==> src/rtl/btn_pulse_ctrl.sv <==
// btn_pulse_ctrl: conditions three raw push-buttons (load, inc, dec) into
// mutually exclusive single-cycle strobes for the 4-bit up/down load counter.
// Each channel: 2-flop synchronizer -> debounce counter -> rising-edge detect,
// then a registered priority arbiter (load > inc > dec).
// Optional feature: define AUTO_REPEAT_EN to enable auto-repeat on the inc
// and dec channels while their debounced level stays high.
module btn_pulse_ctrl #(
  parameter int DB_CYCLES     = 500000,
  parameter int DB_W          = 20
`ifdef AUTO_REPEAT_EN
  ,
  parameter int REPEAT_DELAY  = 25000000,
  parameter int REPEAT_PERIOD = 5000000,
  parameter int RPT_W         = 26
`endif
) (
  input  logic       clk,
  input  logic       reset,
  input  logic       btn_load,
  input  logic       btn_inc,
  input  logic       btn_dec,
  output logic       load_en,
  output logic       inc_en,
  output logic       dec_en,
  output logic [2:0] btn_level
);

  // Channel index: 2 = load, 1 = inc, 0 = dec (matches btn_level order).
  localparam logic [DB_W-1:0] DB_MAX = DB_W'(DB_CYCLES - 1);

  logic [2:0]      raw;
  logic [2:0]      s1;
  logic [2:0]      s2;
  logic [2:0]      level;
  logic [DB_W-1:0] db_cnt [3];
  logic [2:0]      accept;
  logic [2:0]      press;
  logic [2:0]      req;

  assign raw       = {btn_load, btn_inc, btn_dec};
  assign btn_level = level;

  // Synchronize raw inputs and debounce each channel independently.
  // NOTE: sequential state uses non-blocking assignments so every flop samples
  // the pre-edge value of its neighbours, giving a true two-flop chain.
  always_ff @(posedge clk or posedge reset) begin
    if (reset) begin
      s1    <= '0;
      s2    <= '0;
      level <= '0;
      // NOTE: the counter array is only three small registers, so it is reset
      // like ordinary flops; a reset mid-debounce must abort the count.
      for (int i = 0; i < 3; i++) db_cnt[i] <= '0;
    end else begin
      s1 <= raw;
      s2 <= s1;
      for (int i = 0; i < 3; i++) begin
        if (s2[i] == level[i]) begin
          db_cnt[i] <= '0;
        end else if (db_cnt[i] == DB_MAX) begin
          level[i]  <= s2[i];
          db_cnt[i] <= '0;
        end else begin
          db_cnt[i] <= db_cnt[i] + 1'b1;
        end
      end
    end
  end

  // Press is raised on the same edge the debounced level goes 0->1.
  // NOTE: every always_comb output gets a default first so no latch can form.
  always_comb begin
    accept = '0;
    press  = '0;
    for (int i = 0; i < 3; i++) begin
      accept[i] = (s2[i] != level[i]) && (db_cnt[i] == DB_MAX);
      press[i]  = accept[i] && s2[i];
    end
  end

`ifdef AUTO_REPEAT_EN
  localparam logic [RPT_W-1:0] RPT_DELAY_M1  = RPT_W'(REPEAT_DELAY - 1);
  localparam logic [RPT_W-1:0] RPT_PERIOD_M1 = RPT_W'(REPEAT_PERIOD - 1);

  // Repeat state for inc (index 1) and dec (index 0); load never repeats.
  // rpt_phase: 0 while waiting out the initial delay, 1 once periodic.
  logic [RPT_W-1:0] rpt_cnt [2];
  logic [1:0]       rpt_phase;
  logic [1:0]       rpt_fire;

  // Fire a repeat request when the active interval has fully elapsed.
  always_comb begin
    rpt_fire = '0;
    for (int i = 0; i < 2; i++) begin
      rpt_fire[i] = level[i] &&
                    (rpt_phase[i] ? (rpt_cnt[i] == RPT_PERIOD_M1)
                                  : (rpt_cnt[i] == RPT_DELAY_M1));
    end
  end

  // Repeat counters run while the level is held and clear when it drops.
  always_ff @(posedge clk or posedge reset) begin
    if (reset) begin
      rpt_phase <= '0;
      for (int i = 0; i < 2; i++) rpt_cnt[i] <= '0;
    end else begin
      for (int i = 0; i < 2; i++) begin
        if (!level[i]) begin
          rpt_cnt[i]   <= '0;
          rpt_phase[i] <= 1'b0;
        end else if (rpt_fire[i]) begin
          rpt_cnt[i]   <= '0;
          rpt_phase[i] <= 1'b1;
        end else begin
          rpt_cnt[i] <= rpt_cnt[i] + 1'b1;
        end
      end
    end
  end

  assign req = press | {1'b0, rpt_fire};
`else
  assign req = press;
`endif

  // Registered priority arbiter; lower-priority requests are dropped.
  always_ff @(posedge clk or posedge reset) begin
    if (reset) begin
      load_en <= 1'b0;
      inc_en  <= 1'b0;
      dec_en  <= 1'b0;
    end else begin
      load_en <= req[2];
      inc_en  <= !req[2] && req[1];
      dec_en  <= !req[2] && !req[1] && req[0];
    end
  end

endmodule
==> config.mk <==
export PLATFORM = ihp-sg13g2
export DESIGN_NAME = btn_pulse_ctrl
export DESIGN_NICKNAME = d
export VERILOG_FILES = /design/src/rtl/btn_pulse_ctrl.sv
export SDC_FILE = /design/constraint.sdc
export NUM_CORES = 1
export LEC_CHECK = 0
export BUFFER_PORTS_ARGS = -buffer_cell sg13g2_buf_2
export CORE_MARGIN = 17
export CORE_UTILIZATION = 45
export DETAILED_ROUTE_END_ITERATION = 10
export HOLD_SLACK_MARGIN = 0.08
export SETUP_SLACK_MARGIN = 0.5
export SYNTH_ARGS = -nofsm -noshare
export SYNTH_HDL_FRONTEND = slang
export SYNTH_SLANG_ARGS = --single-unit
==> constraint.sdc <==
create_clock -name clk -period 3.1 [get_ports clk]
set_input_delay 0.31 -clock clk [delete_from_list [all_inputs] [get_ports clk]]
set_output_delay 0.31 -clock clk [all_outputs]
set_load 0.05 [all_outputs]
==> ihp-sg13g2_excerpts/config.mk <==
# Excerpt of ihp-sg13g2/config.mk
# The design's config.mk overrides what is set with ?=.
export DONT_USE_CELLS += \
sg13g2_lgcp_1 \
sg13g2_sighold \
sg13g2_slgcp_1 \
sg13g2_dfrbp_2
export MIN_ROUTING_LAYER    ?= Metal2
export MAX_ROUTING_LAYER    ?= Metal5
==> ihp-sg13g2_excerpts/tech.lef <==
# Excerpt of ihp-sg13g2/lef/sg13g2_tech.lef
LAYER Metal2
  TYPE ROUTING ;
  DIRECTION VERTICAL ;
  PITCH 0.48 ;
  WIDTH 0.20 ;
END Metal2
LAYER Metal3
  TYPE ROUTING ;
  DIRECTION HORIZONTAL ;
  PITCH 0.42 ;
  WIDTH 0.20 ;
END Metal3
LAYER Metal4
  TYPE ROUTING ;
  DIRECTION VERTICAL ;
  PITCH 0.48 ;
  WIDTH 0.20 ;
END Metal4
LAYER Metal5
  TYPE ROUTING ;
  DIRECTION HORIZONTAL ;
  PITCH 0.42 ;
  WIDTH 0.20 ;
END Metal5
# Excerpt of ihp-sg13g2/lef/sg13g2_stdcell.lef
SITE CoreSite
  CLASS CORE ;
  SIZE 0.48 BY 3.78 ;
END CoreSite
==> ihp-sg13g2_excerpts/setRC.tcl <==
# Excerpt of ihp-sg13g2/setRC.tcl
# kohm/um and pF/um, for estimates until the routed wires are extracted.
set_layer_rc -layer Metal2 -resistance 2.53519E-03 -capacitance 1.69121E-04
set_layer_rc -layer Metal3 -resistance 1.54329E-03 -capacitance 1.82832E-04
set_layer_rc -layer Metal4 -resistance 6.31424E-04 -capacitance 1.66454E-04
set_layer_rc -layer Metal5 -resistance 6.84051E-04 -capacitance 8.57431E-05
set_wire_rc -signal -resistance 2.07259E-03 -capacitance 1.73072E-04
set_wire_rc -clock -resistance 2.48603E-03 -capacitance 1.44812E-04
==> ihp-sg13g2_excerpts/cells.lib <==
/* An excerpt, not the whole library; the values are those that the flow read. It holds, for a
   selection of cell families, the type with the most instances after synthesis (run 1). It also
   covers part of the worst setup path after synthesis (run 1). Delay tables are given for some arcs
   of that path, cut to the rows and columns near its slews and loads. Where several tables fit an
   arc's edges, the slowest sets its delay; tables that set no delay on this path are left out.
   Everything else is left out. */
/* ihp-sg13g2/lib/sg13g2_stdcell_typ_1p20V_25C.lib */
library (sg13g2_stdcell_typ_1p20V_25C) {
  delay_model : table_lookup;
  capacitive_load_unit (1,pf);
  leakage_power_unit : "1pW";
  time_unit : "1ns";
  voltage_unit : "1V";
  input_threshold_pct_fall : 50;
  input_threshold_pct_rise : 50;
  nom_temperature : 25;
  nom_voltage : 1.2;
  output_threshold_pct_fall : 50;
  output_threshold_pct_rise : 50;
  slew_lower_threshold_pct_fall : 20;
  slew_lower_threshold_pct_rise : 20;
  slew_upper_threshold_pct_fall : 80;
  slew_upper_threshold_pct_rise : 80;
  operating_conditions (sg13g2_stdcell_typ_1p20V_25C) {
    process : 1;
    temperature : 25;
    voltage : 1.2;
  }
  lu_table_template (TIMING_DELAY_7x7ds1) {
    variable_1 : input_net_transition;
    variable_2 : total_output_net_capacitance;
  }
  cell (sg13g2_dfrbpq_1) {
    area : 48.9888;
    cell_leakage_power : 510.516;
    pin (Q) {
      direction : "output";
      function : "IQ";
      timing () {
        related_pin : "CLK";
        timing_sense : non_unate;
        timing_type : rising_edge;
        cell_rise (TIMING_DELAY_7x7ds1) {
          index_1 ("0.0186, 0.0966");
          index_2 ("0.001, 0.0234");
          values ( \
            "0.156312, 0.221556", \
            "0.193883, 0.259702" \
          );
        }
      }
    }
    pin (CLK) {
      direction : "input";
      capacitance : 0.00276968;
      rise_capacitance : 0.00296935;
      fall_capacitance : 0.00253673;
    }
    pin (D) {
      direction : "input";
      capacitance : 0.00141962;
      rise_capacitance : 0.00140953;
      fall_capacitance : 0.00142972;
    }
    pin (RESET_B) {
      direction : "input";
      capacitance : 0.00508666;
      rise_capacitance : 0.00509659;
      fall_capacitance : 0.00507838;
    }
    ff (IQ,IQN) {
      clear : "RESET_B'";
      clocked_on : "CLK";
      next_state : "D";
    }
  }
  cell (sg13g2_mux2_1) {
    area : 18.144;
    pin (X) {
      direction : "output";
      function : "(!S*A0)+(S*A1)";
      timing () {
        related_pin : "S";
        timing_sense : negative_unate;
        timing_type : combinational;
        when : "(A0 * !A1)";
        cell_fall (TIMING_DELAY_7x7ds1) {
          index_1 ("0.174, 0.3294, 0.6408");
          index_2 ("0.001, 0.0234");
          values ( \
            "0.193266, 0.259153", \
            "0.223782, 0.289763", \
            "0.268417, 0.334422" \
          );
        }
      }
    }
    pin (A0) {
      direction : "input";
      capacitance : 0.00278055;
      rise_capacitance : 0.00282301;
      fall_capacitance : 0.00273808;
    }
    pin (A1) {
      direction : "input";
      capacitance : 0.00288461;
      rise_capacitance : 0.0029269;
      fall_capacitance : 0.00284232;
    }
    pin (S) {
      direction : "input";
      capacitance : 0.00505031;
      rise_capacitance : 0.00509659;
      fall_capacitance : 0.00500403;
    }
  }
  cell (sg13g2_nand4_1) {
    area : 10.8864;
    cell_leakage_power : 91.5718;
    pin (Y) {
      direction : "output";
      function : "!(A*B*C*D)";
      timing () {
        related_pin : "C";
        timing_sense : negative_unate;
        timing_type : combinational;
        cell_fall (TIMING_DELAY_7x7ds1) {
          index_1 ("0.0186, 0.0966");
          index_2 ("0.001, 0.0234, 0.039");
          values ( \
            "0.0791897, 0.257114, 0.379621", \
            "0.10484, 0.287102, 0.410026" \
          );
        }
      }
    }
    pin (A) {
      direction : "input";
      capacitance : 0.00287103;
      rise_capacitance : 0.00290247;
      fall_capacitance : 0.00283958;
    }
    pin (B) {
      direction : "input";
      capacitance : 0.00301034;
      rise_capacitance : 0.00310698;
      fall_capacitance : 0.00291369;
    }
    pin (C) {
      direction : "input";
      capacitance : 0.00302907;
      rise_capacitance : 0.00313842;
      fall_capacitance : 0.00291972;
    }
    pin (D) {
      direction : "input";
      capacitance : 0.00299934;
      rise_capacitance : 0.00312127;
      fall_capacitance : 0.00287742;
    }
  }
  cell (sg13g2_nor2_1) {
    area : 7.2576;
    cell_leakage_power : 82.9235;
    pin (Y) {
      direction : "output";
      function : "!(A+B)";
    }
    pin (A) {
      direction : "input";
      capacitance : 0.00304068;
      rise_capacitance : 0.00301218;
      fall_capacitance : 0.00306918;
    }
    pin (B) {
      direction : "input";
      capacitance : 0.00291906;
      rise_capacitance : 0.00299277;
      fall_capacitance : 0.00284534;
    }
  }
  cell (sg13g2_nor4_1) {
    area : 10.8864;
    pin (Y) {
      direction : "output";
      function : "!(A+B+C+D)";
      timing () {
        related_pin : "B";
        timing_sense : negative_unate;
        timing_type : combinational;
        cell_rise (TIMING_DELAY_7x7ds1) {
          index_1 ("0.0966, 0.174");
          index_2 ("0.001, 0.0234");
          values ( \
            "0.136035, 0.404107", \
            "0.152795, 0.425111" \
          );
        }
      }
      timing () {
        related_pin : "C";
        timing_sense : negative_unate;
        timing_type : combinational;
        cell_rise (TIMING_DELAY_7x7ds1) {
          index_1 ("0.0186, 0.0966, 0.174");
          index_2 ("0.001, 0.0234, 0.039");
          values ( \
            "0.0976314, 0.364548, 0.54786", \
            "0.121566, 0.390387, 0.574334", \
            "0.138547, 0.414868, 0.598958" \
          );
        }
      }
    }
    pin (A) {
      direction : "input";
      capacitance : 0.00298675;
      rise_capacitance : 0.0029524;
      fall_capacitance : 0.00302109;
    }
    pin (B) {
      direction : "input";
      capacitance : 0.003003;
      rise_capacitance : 0.00299387;
      fall_capacitance : 0.00301212;
    }
    pin (C) {
      direction : "input";
      capacitance : 0.00297233;
      rise_capacitance : 0.00298617;
      fall_capacitance : 0.00295848;
    }
    pin (D) {
      direction : "input";
      capacitance : 0.00283259;
      rise_capacitance : 0.00292446;
      fall_capacitance : 0.00274073;
    }
  }
  cell (sg13g2_xnor2_1) {
    area : 14.5152;
    cell_leakage_power : 194.767;
    pin (Y) {
      direction : "output";
      function : "!(A^B)";
    }
    pin (A) {
      direction : "input";
      capacitance : 0.00562179;
      rise_capacitance : 0.00565498;
      fall_capacitance : 0.0055886;
    }
    pin (B) {
      direction : "input";
      capacitance : 0.00508831;
      rise_capacitance : 0.00510961;
      fall_capacitance : 0.00506701;
    }
  }
}
Word level (Yosys, flattened, before mapping)
Cells that the tools add are included.
{"block": "classes", "mux": 6, "n_addsub": 3, "reduce_logical": 14, "eq_ne": 9, "bitwise_logic": 3}
{"cell": "$mux 20", "n": 6}
{"cell": "$add 20x1->20 const B", "n": 3}
{"cell": "$eq 20x19->1 const B", "n": 3}
{"cell": "$logic_and 1x1->1", "n": 9}
{"cell": "$reduce_and 2->1", "n": 3}
{"cell": "$eq 1x1->1", "n": 3}
{"cell": "$ne 1x1->1", "n": 3}
{"cell": "$not 1->1", "n": 3}
{"cell": "$logic_not 1->1", "n": 2}
{"block": "totals", "in_bits": 5, "regBits": 72, "wordCells": 46}

Logic depth before layout (Yosys ltp)
Gate-level depths: netlist (run 1).
{"block": "depth", "word_depth": 6, "ltp_mapped": 5, "ltp_nobuf": 4}

Worst setup path after synthesis (run 1)
OpenSTA, ideal clock, no wires.
{"block": "synth_path", "path_type": "reg2reg", "start": "reg db_cnt[33] in the netlist's numbering", "end": "reg db_cnt[37] in the netlist's numbering", "stages_incl_launch_ff": 5, "setup_ns": 0.139, "t_required_ns": 2.961, "setup_slack_ns": 1.957, "synth_period_minus_slack_ns": 1.143, "t_arrival_ns": 1.004, "cell_sequence": "dfrbpq_1 nand4_1 nor4_1 mux2_1 nor4_1"}
{"block": "synth_via", "elab_chain_len": 3, "word_cells_on_any_way": 4, "classes_between": "add/sub: 1; eq/ne: 1; mux: 2"}
{"item": "start: declaration", "line_no": "35", "source": "logic [DB_W-1:0] db_cnt [3];"}
{"item": "start signal: indexed assignment", "line_no": "64", "source": "db_cnt[i] <= db_cnt[i] + 1'b1;"}
{"item": "$add 20x1->20 or $eq 20x19->1 (tied branches)", "line_no": "64, 60"}
{"item": "$mux 20 (*)", "line_no": "60", "source": "end else if (db_cnt[i] == DB_MAX) begin"}
{"item": "$mux 20 (*)", "line_no": "58", "source": "if (s2[i] == level[i]) begin"}
Mark *: on every way between the ends. The rest lies on a longest branch, timed or not.
A chain may end at the register's enable or synchronous reset.

Final worst setup path (run 1)
{"block": "layout_path", "start": "reg db_cnt[8] in the netlist's numbering", "end": "reg db_cnt[17] in the netlist's numbering"}
The elaborated chain is that of the path after synthesis.

Use of the excerpt's cells after synthesis (run 1)
{"lib_cell": "dfrbpq_1", "n": 72, "total_area_um2": 3527.2}
{"lib_cell": "nor2_1", "n": 52, "total_area_um2": 377.4}
{"lib_cell": "xnor2_1", "n": 33, "total_area_um2": 479.0}
{"lib_cell": "nand4_1", "n": 24, "total_area_um2": 261.3}
{"lib_cell": "nor4_1", "n": 22, "total_area_um2": 239.5}
{"lib_cell": "mux2_1", "n": 9, "total_area_um2": 163.3}
{"lib_cell": "other types (21)", "n": 138, "total_area_um2": 1357.2}
{"lib_cell": "total", "n": 350, "total_area_um2": 6404.8}

Worst setup path after synthesis (run 1), arc by arc
OpenSTA, ideal clock, no wires.
{"block": "synth_launch", "path_type": "reg2reg", "launch_clk_at_ns": 0.0000}
{"lib_cell": "dfrbpq_1", "arc": "CLK -> Q", "edge_in_out": "rise -> rise", "input_transition_ns": 0.0000, "load_cap_pF": 0.0175, "cell_delay_ns": 0.1954}
{"lib_cell": "nand4_1", "arc": "C -> Y", "edge_in_out": "rise -> fall", "input_transition_ns": 0.0806, "load_cap_pF": 0.0083, "cell_delay_ns": 0.1584}
{"lib_cell": "nor4_1", "arc": "B -> Y", "edge_in_out": "fall -> rise", "input_transition_ns": 0.1328, "load_cap_pF": 0.0153, "cell_delay_ns": 0.3163}
{"lib_cell": "mux2_1", "arc": "S -> X", "edge_in_out": "rise -> fall", "input_transition_ns": 0.3149, "load_cap_pF": 0.0030, "cell_delay_ns": 0.2267}
{"lib_cell": "nor4_1", "arc": "C -> Y", "edge_in_out": "fall -> rise", "input_transition_ns": 0.0354, "load_cap_pF": 0.0014, "cell_delay_ns": 0.1077}
{"block": "synth_path_end", "t_arrival_ns": 1.0045, "t_required_ns": 2.9614, "setup_slack_ns": 1.9569}

==> flow_metrics.py, run 1 <==
metrics = {
    "setup_path": {
        "max_stage_delay_ns": 0.33,
        "cp.required_ns": 3.29,
        "timing.rr.start": "db_cnt[8]",
        "start_kind": "flop",
        "worstPathCellList": "nand4_1, nor4_1, mux2_1, nor4_1",
        "slowest_stage": "nand4_1",
        "path_common_cell": "nor4_1",
        "critPathMaxFanout": 7,
        "r2r_cells": 4,
        "cp_data_arrival_time_ns": 1.55,
        "startpoint": "db_cnt[8]",
        "r2r-end": "db_cnt[17]",
        "r2r_slack_ns": 1.74,
        "cp-end-kind": "flop",
        "path_class": "reg -> reg",
    },
    "route": {
        "postRouteAntennaNets": 0,
        "drcViolationCount": 0,
        "route.detailed.wl_per_inst_um": 22.64,
        "vias": 2566,
        "first_pass_iters": 4,
        "vias_per_cell": 6.383,
        "totalWireLength_mm": 9.102,
        "drtIter0Drc": 230,
    },
    "place": {
        "pre_cts_slack_ns": 1.727,
        "portBuffers": 10,
        "gp_congestion": 0.4686,
        "detailed_place_hpwl_mm": 6.728,
        "placed_cells": 374,
    },
    "pwr": {
        "power.density_nw_per_um2": 276.6,
        "internal-power_mw": 1.677,
        "cellLeakagePower_nw": 457.4,
        "power.share.clock_pct": 32.9,
        "swShare_pct": 14.32,
        "p_switching_mw": 0.2805,
        "peakVddDrop_mv": 2.434,
        "comb_power_share_pct": 1.9,
        "pwr-share-seq_pct": 65.2,
    },
    "sta": {
        "hold_viol_final": 0,
        "finalCritPeriodShare_pct": 43.78,
        "slew_violations": 0,
        "worst_slack_ns": 1.743,
        "fmax_ghz": 0.7368,
        "max-slew-margin-rel_pct": 83.52,
        "drv_fanout": 1,
        "rsz0062_at_grt": "no",
        "setup_viol": 0,
        "setup-tns-final_ns": 0,
        "fin_crit_ns": 1.357,
        "fin_worst_skew_ns": 0.01309,
        "tightestPinTransition_ns": 0.4133,
    },
    "logic_synthesis": {
        "synth_compound_area_share_pct": 1.615,
        "yosys.area_share.simple_pct": 26.66,
        "synth.area.top_cells": "dfrbpq_1 55%, xnor2_1 7.5%, nor2_1 5.9%, nand4_1 4.1%, xor2_1 4.1%",
        "yosysSeqAreaShare_pct": 55.07,
        "synth_comb_area_leader": "simple AND/OR/NAND/NOR gates",
        "synth_top_area_share_pct": 55.07,
        "netlist_area_um2": 6405,
        "synthMuxAreaShare_pct": 2.550,
        "syn-num-nets": 355,
        "synthXorXnorAreaFrac_pct": 11.56,
        "netlist-cell-type-count": 27,
        "yosys_register_bits": 72,
        "yosys_warnings": 1,
        "syn-instance-count": 350,
        "syn_area_per_cell_um2": 18.30,
        "synth_top_cell_by_area": "dfrbpq_1",
    },
    "finish": {
        "nNetsFinal": 401,
        "seq_area_um2": 3527,
        "fin_cells": 402,
        "fillers": 770,
        "layout-drive-gt1-share_pct": 7.463,
        "multi_input_area_um2": 2714,
        "antenna_cells_inserted": 0,
        "areaGrowthSynthToFinish_pct": 10.54,
    },
    "floorplanning": {
        "floorplan.die_area_um2": 23500,
        "die_y_um": 153.3,
        "core_um2": 13890,
        "ios": 11,
        "n_tap_cell": 0,
        "num_rows": 31,
        "initial_core_util_pct": 46.10,
        "die_w_um": 153.3,
    },
    "status": {
        "outcome": "finished, violations left",
        "violations": "fanout limit",
    },
    "global_route": {
        "grt_pass1_wl_mm": 15.74,
        "grt_use_total_pct": 5.795,
        "overflow": 0,
        "antenna_found_initial": 0,
        "grt_pass1_vias": 2734,
        "grt_max_degree": 17,
    },
    "clocking": {
        "cts_hold_repair.buffers": 3,
        "clkTransAtPathRegs_ns": 0.03,
        "cts_tree": "built",
        "cts-root-buf": "buf_4",
        "cts.htree.levels": 4,
        "cts_setup_buffers": 0,
        "ctsLongestPathBuffers": 2,
        "cts_buffers": 17,
        "cts_sinks": 72,
        "cts.repair.resized": 0,
        "clock_latency_ns": 0.34,
    },
    "min_path": {
        "holdPathEnd": "s2[0]",
        "min_from": "s1[0]",
        "whs_path_depth": 0,
        "hold_path.class": "reg -> reg",
    },
    "job": {
        "max_cap_violations": 0,
    },
}
[synth_stat cells (all sizes together)]
master   n
dfrbpq  72
nor2    52
xnor2   33
nand4   24
nor3    23
nor4    23
xor2    18
nand3   16
inv     15
nand2   13
and4    11
buf     11
mux2     9
a21oi    6
nand2b   4
nor2b    4
o21ai    4
and2     3
or2      3
and3     2
or3      2
a21o     1
nand3b   1
[registers in the layout, summed over array words and instances (netlist names)]
name / count
load_en: 1
s1: 3
db_cnt: 60
btn_level: 3
s2: 3
dec_en: 1
inc_en: 1
[critical path: cells and delay by family, from the launching register on]
family        cells  cell delay, ns
flops             1            0.23
mux               1            0.22
simple gates      3            0.77
[cell families (layout without fill, tap and decap cells)]
logic type / after synthesis / in the layout
buf+inv: 26 / 78
flops: 72 / 72
compound gates: 11 / 11
xor+xnor: 51 / 51
mux: 9 / 9
simple gates: 181 / 181
[how the worst max path moves through the flow]
stage | endpoint | slack [ns] | cells past startpoint
floorplan | btn_level[0] | 1.33 | 1
global placement | db_cnt[39] | 1.77 | 5
detailed placement | db_cnt[31] | 1.73 | 5
global route | db_cnt[38] | 1.55 | 4
finish | db_cnt[17] | 1.74 | 4
CTS | db_cnt[38] | 1.74 | 4
[placed cells by master, fill, tap and decap left out, drive strengths merged]
master       netlist  layout
nand2             13      13
o21ai              4       4
and3               2       2
xnor2             33      33
dfrbpq            72      72
a21oi              6       6
nand4             24      24
nor2b              4       4
nor2              52      52
nor4              23      23
nand3             16      16
a21o               1       1
nand3b             1       1
and2               3       3
or3                2       2
nand2b             4       4
inv               15      23
nor3              23      23
buf               11      52
xor2              18      18
mux2               9       9
and4              11      11
dlygate4sd3        0       3
or2                3       3
[layout make-up]
type	count	share of cell area, %
Clock inverter	8	0.6151
Timing Repair Buffer	38	4.536
Sequential cell	72	49.82
Multi-Input combinational cell	252	38.34
Clock buffer	17	5.536
Inverter	15	1.153
[metrics by stage]
stage	hold WS [ns]	cell area, µm²	power, mW	util, %
final	0.1953	7080	1.958	50.96
after global routing	0.2024	7080	2.021	50.96
after CTS	0.1951	7080	1.972	50.96
after detailed placement	0.1872	6595	1.325	47.47
after global placement	0.1848	6595	1.323	47.47
after floorplan	0.1836	6405	1.312	-
[power by group through the flow]
stage	Clock, mW	Combinational (mW)	Sequential [mW]
final	0.644	0.0370	1.28
after global routing	0.702	0.0420	1.28
after CTS	0.658	0.0378	1.28
after detailed placement	0	0.0352	1.29
after global placement	0	0.0345	1.29
after floorplan	0	0.0229	1.29
[routing by layer]
layer,part of all wire (%),vias to the layer above,global-route usage (%),routed length (µm)
Metal1,-,1385,-,-
Metal2,54,1149,14.70,4930
Metal3,45,29,9.134,4068
Metal4,1.1,3,0,97
Metal5,0.055,-,0,5
No activity file was read; power rests on OpenSTA's default activity.
==> inputs of run 2 (changes only) <==
clock period = 1.4 ns   (was 3.1 ns; I/O delays follow)
==> flow_metrics.py, run 2 (synthesized netlist as in run 1, its figures left out) <==
metrics = {
    "setup_path": {
        "cp_data_arrival_time_ns": 1.37,
        "path_class": "reg -> reg",
        "start_kind": "flop",
        "critPathMaxFanout": 3,
        "timing.rr.start": "db_cnt[3]",
        "startpoint": "db_cnt[3]",
        "cp-end-kind": "flop",
        "cp.required_ns": 1.62,
    },
    "route": {
        "drcViolationCount": 0,
        "vias": 3320,
        "drtIter0Drc": 222,
        "first_pass_iters": 6,
        "route.detailed.wl_per_inst_um": 23.39,
        "wl_metal2_mm": 7.217,
        "vias_per_cell": 6.182,
        "route.metal4.wl_um": 412,
        "totalWireLength_mm": 12.56,
        "postRouteAntennaNets": 0,
        "metal3WireLength_mm": 4.912,
    },
    "finish": {
        "largest_register_ff_count": 60,
        "areaGrowthSynthToFinish_pct": 38.36,
        "final_common_cell": "buf_1",
        "nNetsFinal": 529,
        "layout-drive-gt1-share_pct": 34.64,
        "final_cell_mix": "119 x buf_1, 58 x dfrbpq_2, 44 x nor2_1",
        "top_register": "db_cnt",
        "antenna_cells_inserted": 0,
    },
    "sta": {
        "slew_violations": 0,
        "setup_viol": 0,
        "fin_crit_ns": 1.151,
        "tightestPinTransition_ns": 0.2409,
        "fmax_ghz": 0.8688,
        "rsz0062_at_grt": "yes",
        "whs_ns": 0.1968,
        "fin_worst_skew_ns": 0.008234,
        "finalCritPeriodShare_pct": 82.21,
        "hold_viol_final": 0,
        "max-slew-margin-rel_pct": 90.39,
        "setup-tns-final_ns": 0,
        "drv_fanout": 1,
    },
    "clocking": {
        "cts.htree.levels": 4,
        "clkTransAtPathRegs_ns": 0.03,
        "cts_tree": "built",
        "cts_buffers": 17,
        "cts_sinks": 72,
        "clock_latency_ns": 0.34,
        "ctsLongestPathBuffers": 2,
        "cts-root-buf": "buf_4",
    },
    "floorplanning": {
        "core_um2": 13890,
        "die_w_um": 153.3,
        "floorplan.die_area_um2": 23500,
        "ios": 11,
        "initial_core_util_pct": 46.10,
        "num_rows": 31,
        "n_tap_cell": 0,
        "die_y_um": 153.3,
    },
    "place": {
        "portBuffers": 10,
        "detailed_place_hpwl_mm": 6.867,
        "gp_congestion": 0.4555,
    },
    "pwr": {
        "cellLeakagePower_nw": 375.1,
        "p_switching_mw": 0.6728,
        "comb_power_share_pct": 2.8,
        "internal-power_mw": 3.802,
        "swShare_pct": 15.03,
        "peakVddDrop_mv": 12.34,
        "power.share.clock_pct": 33.9,
        "pwr-share-seq_pct": 63.3,
        "power.density_nw_per_um2": 505.1,
    },
    "global_route": {
        "grt_use_total_pct": 7.218,
        "grt_pass1_vias": 3228,
        "antenna_found_initial": 0,
        "grt_max_degree": 17,
        "overflow": 0,
        "grt_pass1_wl_mm": 19.64,
    },
    "job": {
        "max_cap_violations": 0,
    },
    "min_path": {
        "min_from": "s1[0]",
        "hold_path.class": "reg -> reg",
    },
    "status": {
        "violations": "fanout limit",
        "outcome": "finished, violations left",
    },
}
run 2: cell types whose count changed in the layout (fill, tap and decap cells not counted), sizes merged:
| cell | delta |
|---|---|
| buf | +134 |
| dlygate4sd3 | +1 |
run 2: what timing repair did:
action	4_1_cts	5_1_grt
endpoints found under the hold margin	5	0
hold buffers	4	0
setup endpoints to repair	53	59
pin swaps	54	52
resized for setup	68	49
setup buffers	80	41
run 2: power groups by stage:
stage / logic, mW / clock network, mW / registers [mW]
CTS: 0.114 / 1.54 / 2.83
finish: 0.125 / 1.52 / 2.83
global route: 0.138 / 1.65 / 2.83
floorplan: 0.0514 / 0 / 2.86
detailed placement: 0.0811 / 0 / 2.86
global placement: 0.0802 / 0 / 2.86
run 2: path summary, 6_finish.rpt:
| path | endpoint | slack (ns) | depth (start not counted) |
|---|---|---|---|
| worst max-delay path | db_cnt[19] | 0.25 | 7 |
| worst min register to register | s2[0] | 0.20 | 0 |
| worst max register to register | db_cnt[19] | 0.25 | 7 |
| max in group asynchronous | db_cnt[39] | 0.57 | 5 |
| worst min-delay path | s2[0] | 0.20 | 0 |
| min in group asynchronous | s1[1] | 0.39 | 3 |
run 2: metal layers:
layer | track usage, % | share of wire [%] | vias up
Metal5 | 0 | 0.13 | -
Metal4 | 0 | 3.3 | 4
Metal3 | 10.29 | 39 | 96
Metal2 | 19.73 | 57 | 1561
Metal1 | - | - | 1659
run 2: critical path, cell delays in order, from the launching register on:
cell and delay, ns:
dfrbpq_2 0.20, nand4_1 0.16, buf_2 0.14, buf_8 0.08
nor4_2 0.18, buf_2 0.14, nand3_1 0.08, nand2b_1 0.05
run 2: stage by stage:
step,area [µm²],utilization [%],power [mW],cells,setup WS [ns]
after CTS,8301,59.75,4.486,496,0.3273
after detailed placement,6813,49.04,2.942,380,0.1981
final,8862,63.78,4.476,537,0.2490
after global placement,6813,49.04,2.939,380,0.1972
after floorplan,6604,-,2.907,350,0.3413
after global routing,8862,63.78,4.622,537,0.2036
run 2: area by class of cell:
class | instances | area [µm²]
multi-input combinational | 252 | 3121
clock buffer | 24 | 442.7
inverter | 15 | 88.91
fill | 657 | 5031
clock inverter | 8 | 43.55
timing repair buffer | 166 | 1533
sequential | 72 | 3632
==> inputs of run 3 (changes only) <==
clock period = 1.2 ns   (was 1.4 ns; I/O delays follow)
==> flow_metrics.py, run 3 (synthesized netlist as in run 1, its figures left out) <==
metrics = {
    "status": {
        "outcome": "finished, violations left",
        "violations": "fanout limit",
    },
    "clocking": {
        "cts-root-buf": "buf_4",
        "cts_sinks": 72,
        "cts_tree": "built",
        "cts.htree.levels": 4,
        "clock_latency_ns": 0.33,
        "ctsLongestPathBuffers": 2,
        "clkTransAtPathRegs_ns": 0.04,
        "cts_buffers": 17,
    },
    "finish": {
        "nNetsFinal": 531,
        "largest_register_ff_count": 60,
        "final_common_cell": "buf_1",
        "areaGrowthSynthToFinish_pct": 42.49,
        "fillers": 622,
        "antenna_cells_inserted": 0,
        "final_cell_mix": "103 x buf_1, 59 x dfrbpq_2, 41 x buf_2",
        "top_register": "db_cnt",
        "fin_cells": 539,
        "layout-drive-gt1-share_pct": 39.70,
    },
    "setup_path": {
        "cp-endpoint": "db_cnt[38]",
        "critPathMaxFanout": 4,
        "worstPathCellList": "nand4_1, nor4_2, mux2_1, nor4_2",
        "worst-path-buf-inv": 0,
        "cp_data_arrival_time_ns": 1.28,
        "path_class": "reg -> reg",
        "path_depth": 4,
        "start_kind": "flop",
        "r2r-end": "db_cnt[38]",
        "path_common_cell": "nor4_2",
        "cp.required_ns": 1.38,
        "startpoint": "db_cnt[25]",
        "r2r_slack_ns": 0.10,
        "cp-end-kind": "flop",
        "max_stage_delay_ns": 0.24,
        "r2r_cells": 4,
        "crit_family": "simple AND/OR/NAND/NOR gates",
        "timing.rr.start": "db_cnt[25]",
        "slowest_stage": "nor4_2",
    },
    "route": {
        "route.detailed.wl_per_inst_um": 22.99,
        "drcViolationCount": 0,
        "highest_layer": "Metal4",
        "first_pass_iters": 4,
        "totalWireLength_mm": 12.39,
        "route.metal4.wl_um": 730,
        "vias_per_cell": 5.952,
        "metal3WireLength_mm": 4.796,
        "postRouteAntennaNets": 0,
        "drtIter0Drc": 193,
        "vias": 3208,
        "wl_metal2_mm": 6.864,
    },
    "pwr": {
        "peakVddDrop_mv": 16.14,
        "power.share.clock_pct": 33.9,
        "swShare_pct": 15.13,
        "pwr-share-seq_pct": 63.1,
        "internal-power_mw": 4.443,
        "cellLeakagePower_nw": 370.7,
        "comb_power_share_pct": 3.0,
        "power.density_nw_per_um2": 573.6,
        "p_switching_mw": 0.7922,
    },
    "sta": {
        "finalCritPeriodShare_pct": 91.62,
        "setup_viol": 0,
        "max-slew-margin-rel_pct": 90.33,
        "rsz0062_at_grt": "yes",
        "fin_worst_skew_ns": 0.007686,
        "tightestPinTransition_ns": 0.2425,
        "setup-tns-final_ns": 0,
        "fmax_ghz": 0.9095,
        "hold_viol_final": 0,
        "slew_violations": 0,
        "fin_crit_ns": 1.099,
        "drv_fanout": 1,
    },
    "floorplanning": {
        "core_um2": 13890,
        "ios": 11,
        "floorplan.die_area_um2": 23500,
        "n_tap_cell": 0,
        "initial_core_util_pct": 46.10,
        "die_w_um": 153.3,
        "num_rows": 31,
        "die_y_um": 153.3,
    },
    "global_route": {
        "overflow": 0,
        "antenna_found_initial": 0,
        "grt_max_degree": 17,
        "grt_pass1_wl_mm": 19.35,
        "grt_use_total_pct": 7.104,
        "grt_pass1_vias": 3162,
    },
    "min_path": {
        "hold_path.class": "in -> async",
    },
    "place": {
        "placed_cells": 393,
        "gp_congestion": 0.4574,
        "portBuffers": 10,
        "detailed_place_hpwl_mm": 7.124,
    },
    "job": {
        "max_cap_violations": 0,
    },
}
[run 3: cell count changes in the layout (fill, tap and decap cells not counted), sizes merged]
cell	previous run	this run
buf	186	188
[run 3: power by group through the flow]
| stage | sequential [mW] | clock (mW) | combinational (mW) |
|---|---|---|---|
| 2_1_floorplan | 3.33 | 0 | 0.0614 |
| 3_3_place_gp | 3.34 | 0 | 0.0946 |
| 3_5_place_dp | 3.34 | 0 | 0.0970 |
| 4_1_cts | 3.30 | 1.80 | 0.142 |
| 5_1_grt | 3.30 | 1.90 | 0.175 |
| 6_report | 3.30 | 1.77 | 0.158 |
[run 3: final cells by class]
type	count	area, µm²	area share (%)
sequential	72	3634	39.82
multi-input combinational	252	3172	34.75
timing repair buffer	168	1747	19.15
clock buffer	24	442.7	4.851
inverter	15	87.09	0.9543
clock inverter	8	43.55	0.4771
[run 3: worst register-to-register path, delay by kind of cell, from the launching register on]
kind,cells,stage delay [ns]
flops,1,0.20
simple gates,3,0.54
mux,1,0.22
[run 3: worst min-delay path by stage]
stage | to | slack [ns] | cells after the start
after floorplan | s1[0] | 0.15 | 0
after global placement | s2[2] | 0.19 | 0
after detailed placement | s2[2] | 0.18 | 0
after CTS | s1[2] | 0.13 | 3
after global routing | s1[2] | 0.13 | 3
final | s1[2] | 0.15 | 3
[run 3: per-stage QoR]
step	area [µm²]	utilization, %	setup WS (ns)	power (mW)	hold slack [ns]
floorplan	6704	-	0.1413	3.394	0.1522
global route	9126	65.69	0.03220	5.382	0.1338
finish	9126	65.69	0.1005	5.235	0.1466
global placement	6993	50.33	0.05149	3.433	0.1850
detailed placement	6993	50.33	0.05315	3.436	0.1848
CTS	8624	62.07	0.1492	5.246	0.1291
[run 3: routing by layer]
layer | GRT usage, % | vias up
Metal2 | 19.07 | 1437
Metal1 | - | 1656
Metal3 | 9.994 | 115
Metal5 | 0 | -
Metal4 | 0.5249 | 0
[run 3: timing repair]
item	CTS	global route
pin swaps	62	59
resized for setup	96	48
setup buffers	78	32
hold endpoints to repair	4	0
endpoints found under the setup margin	72	72
hold buffers	4	0
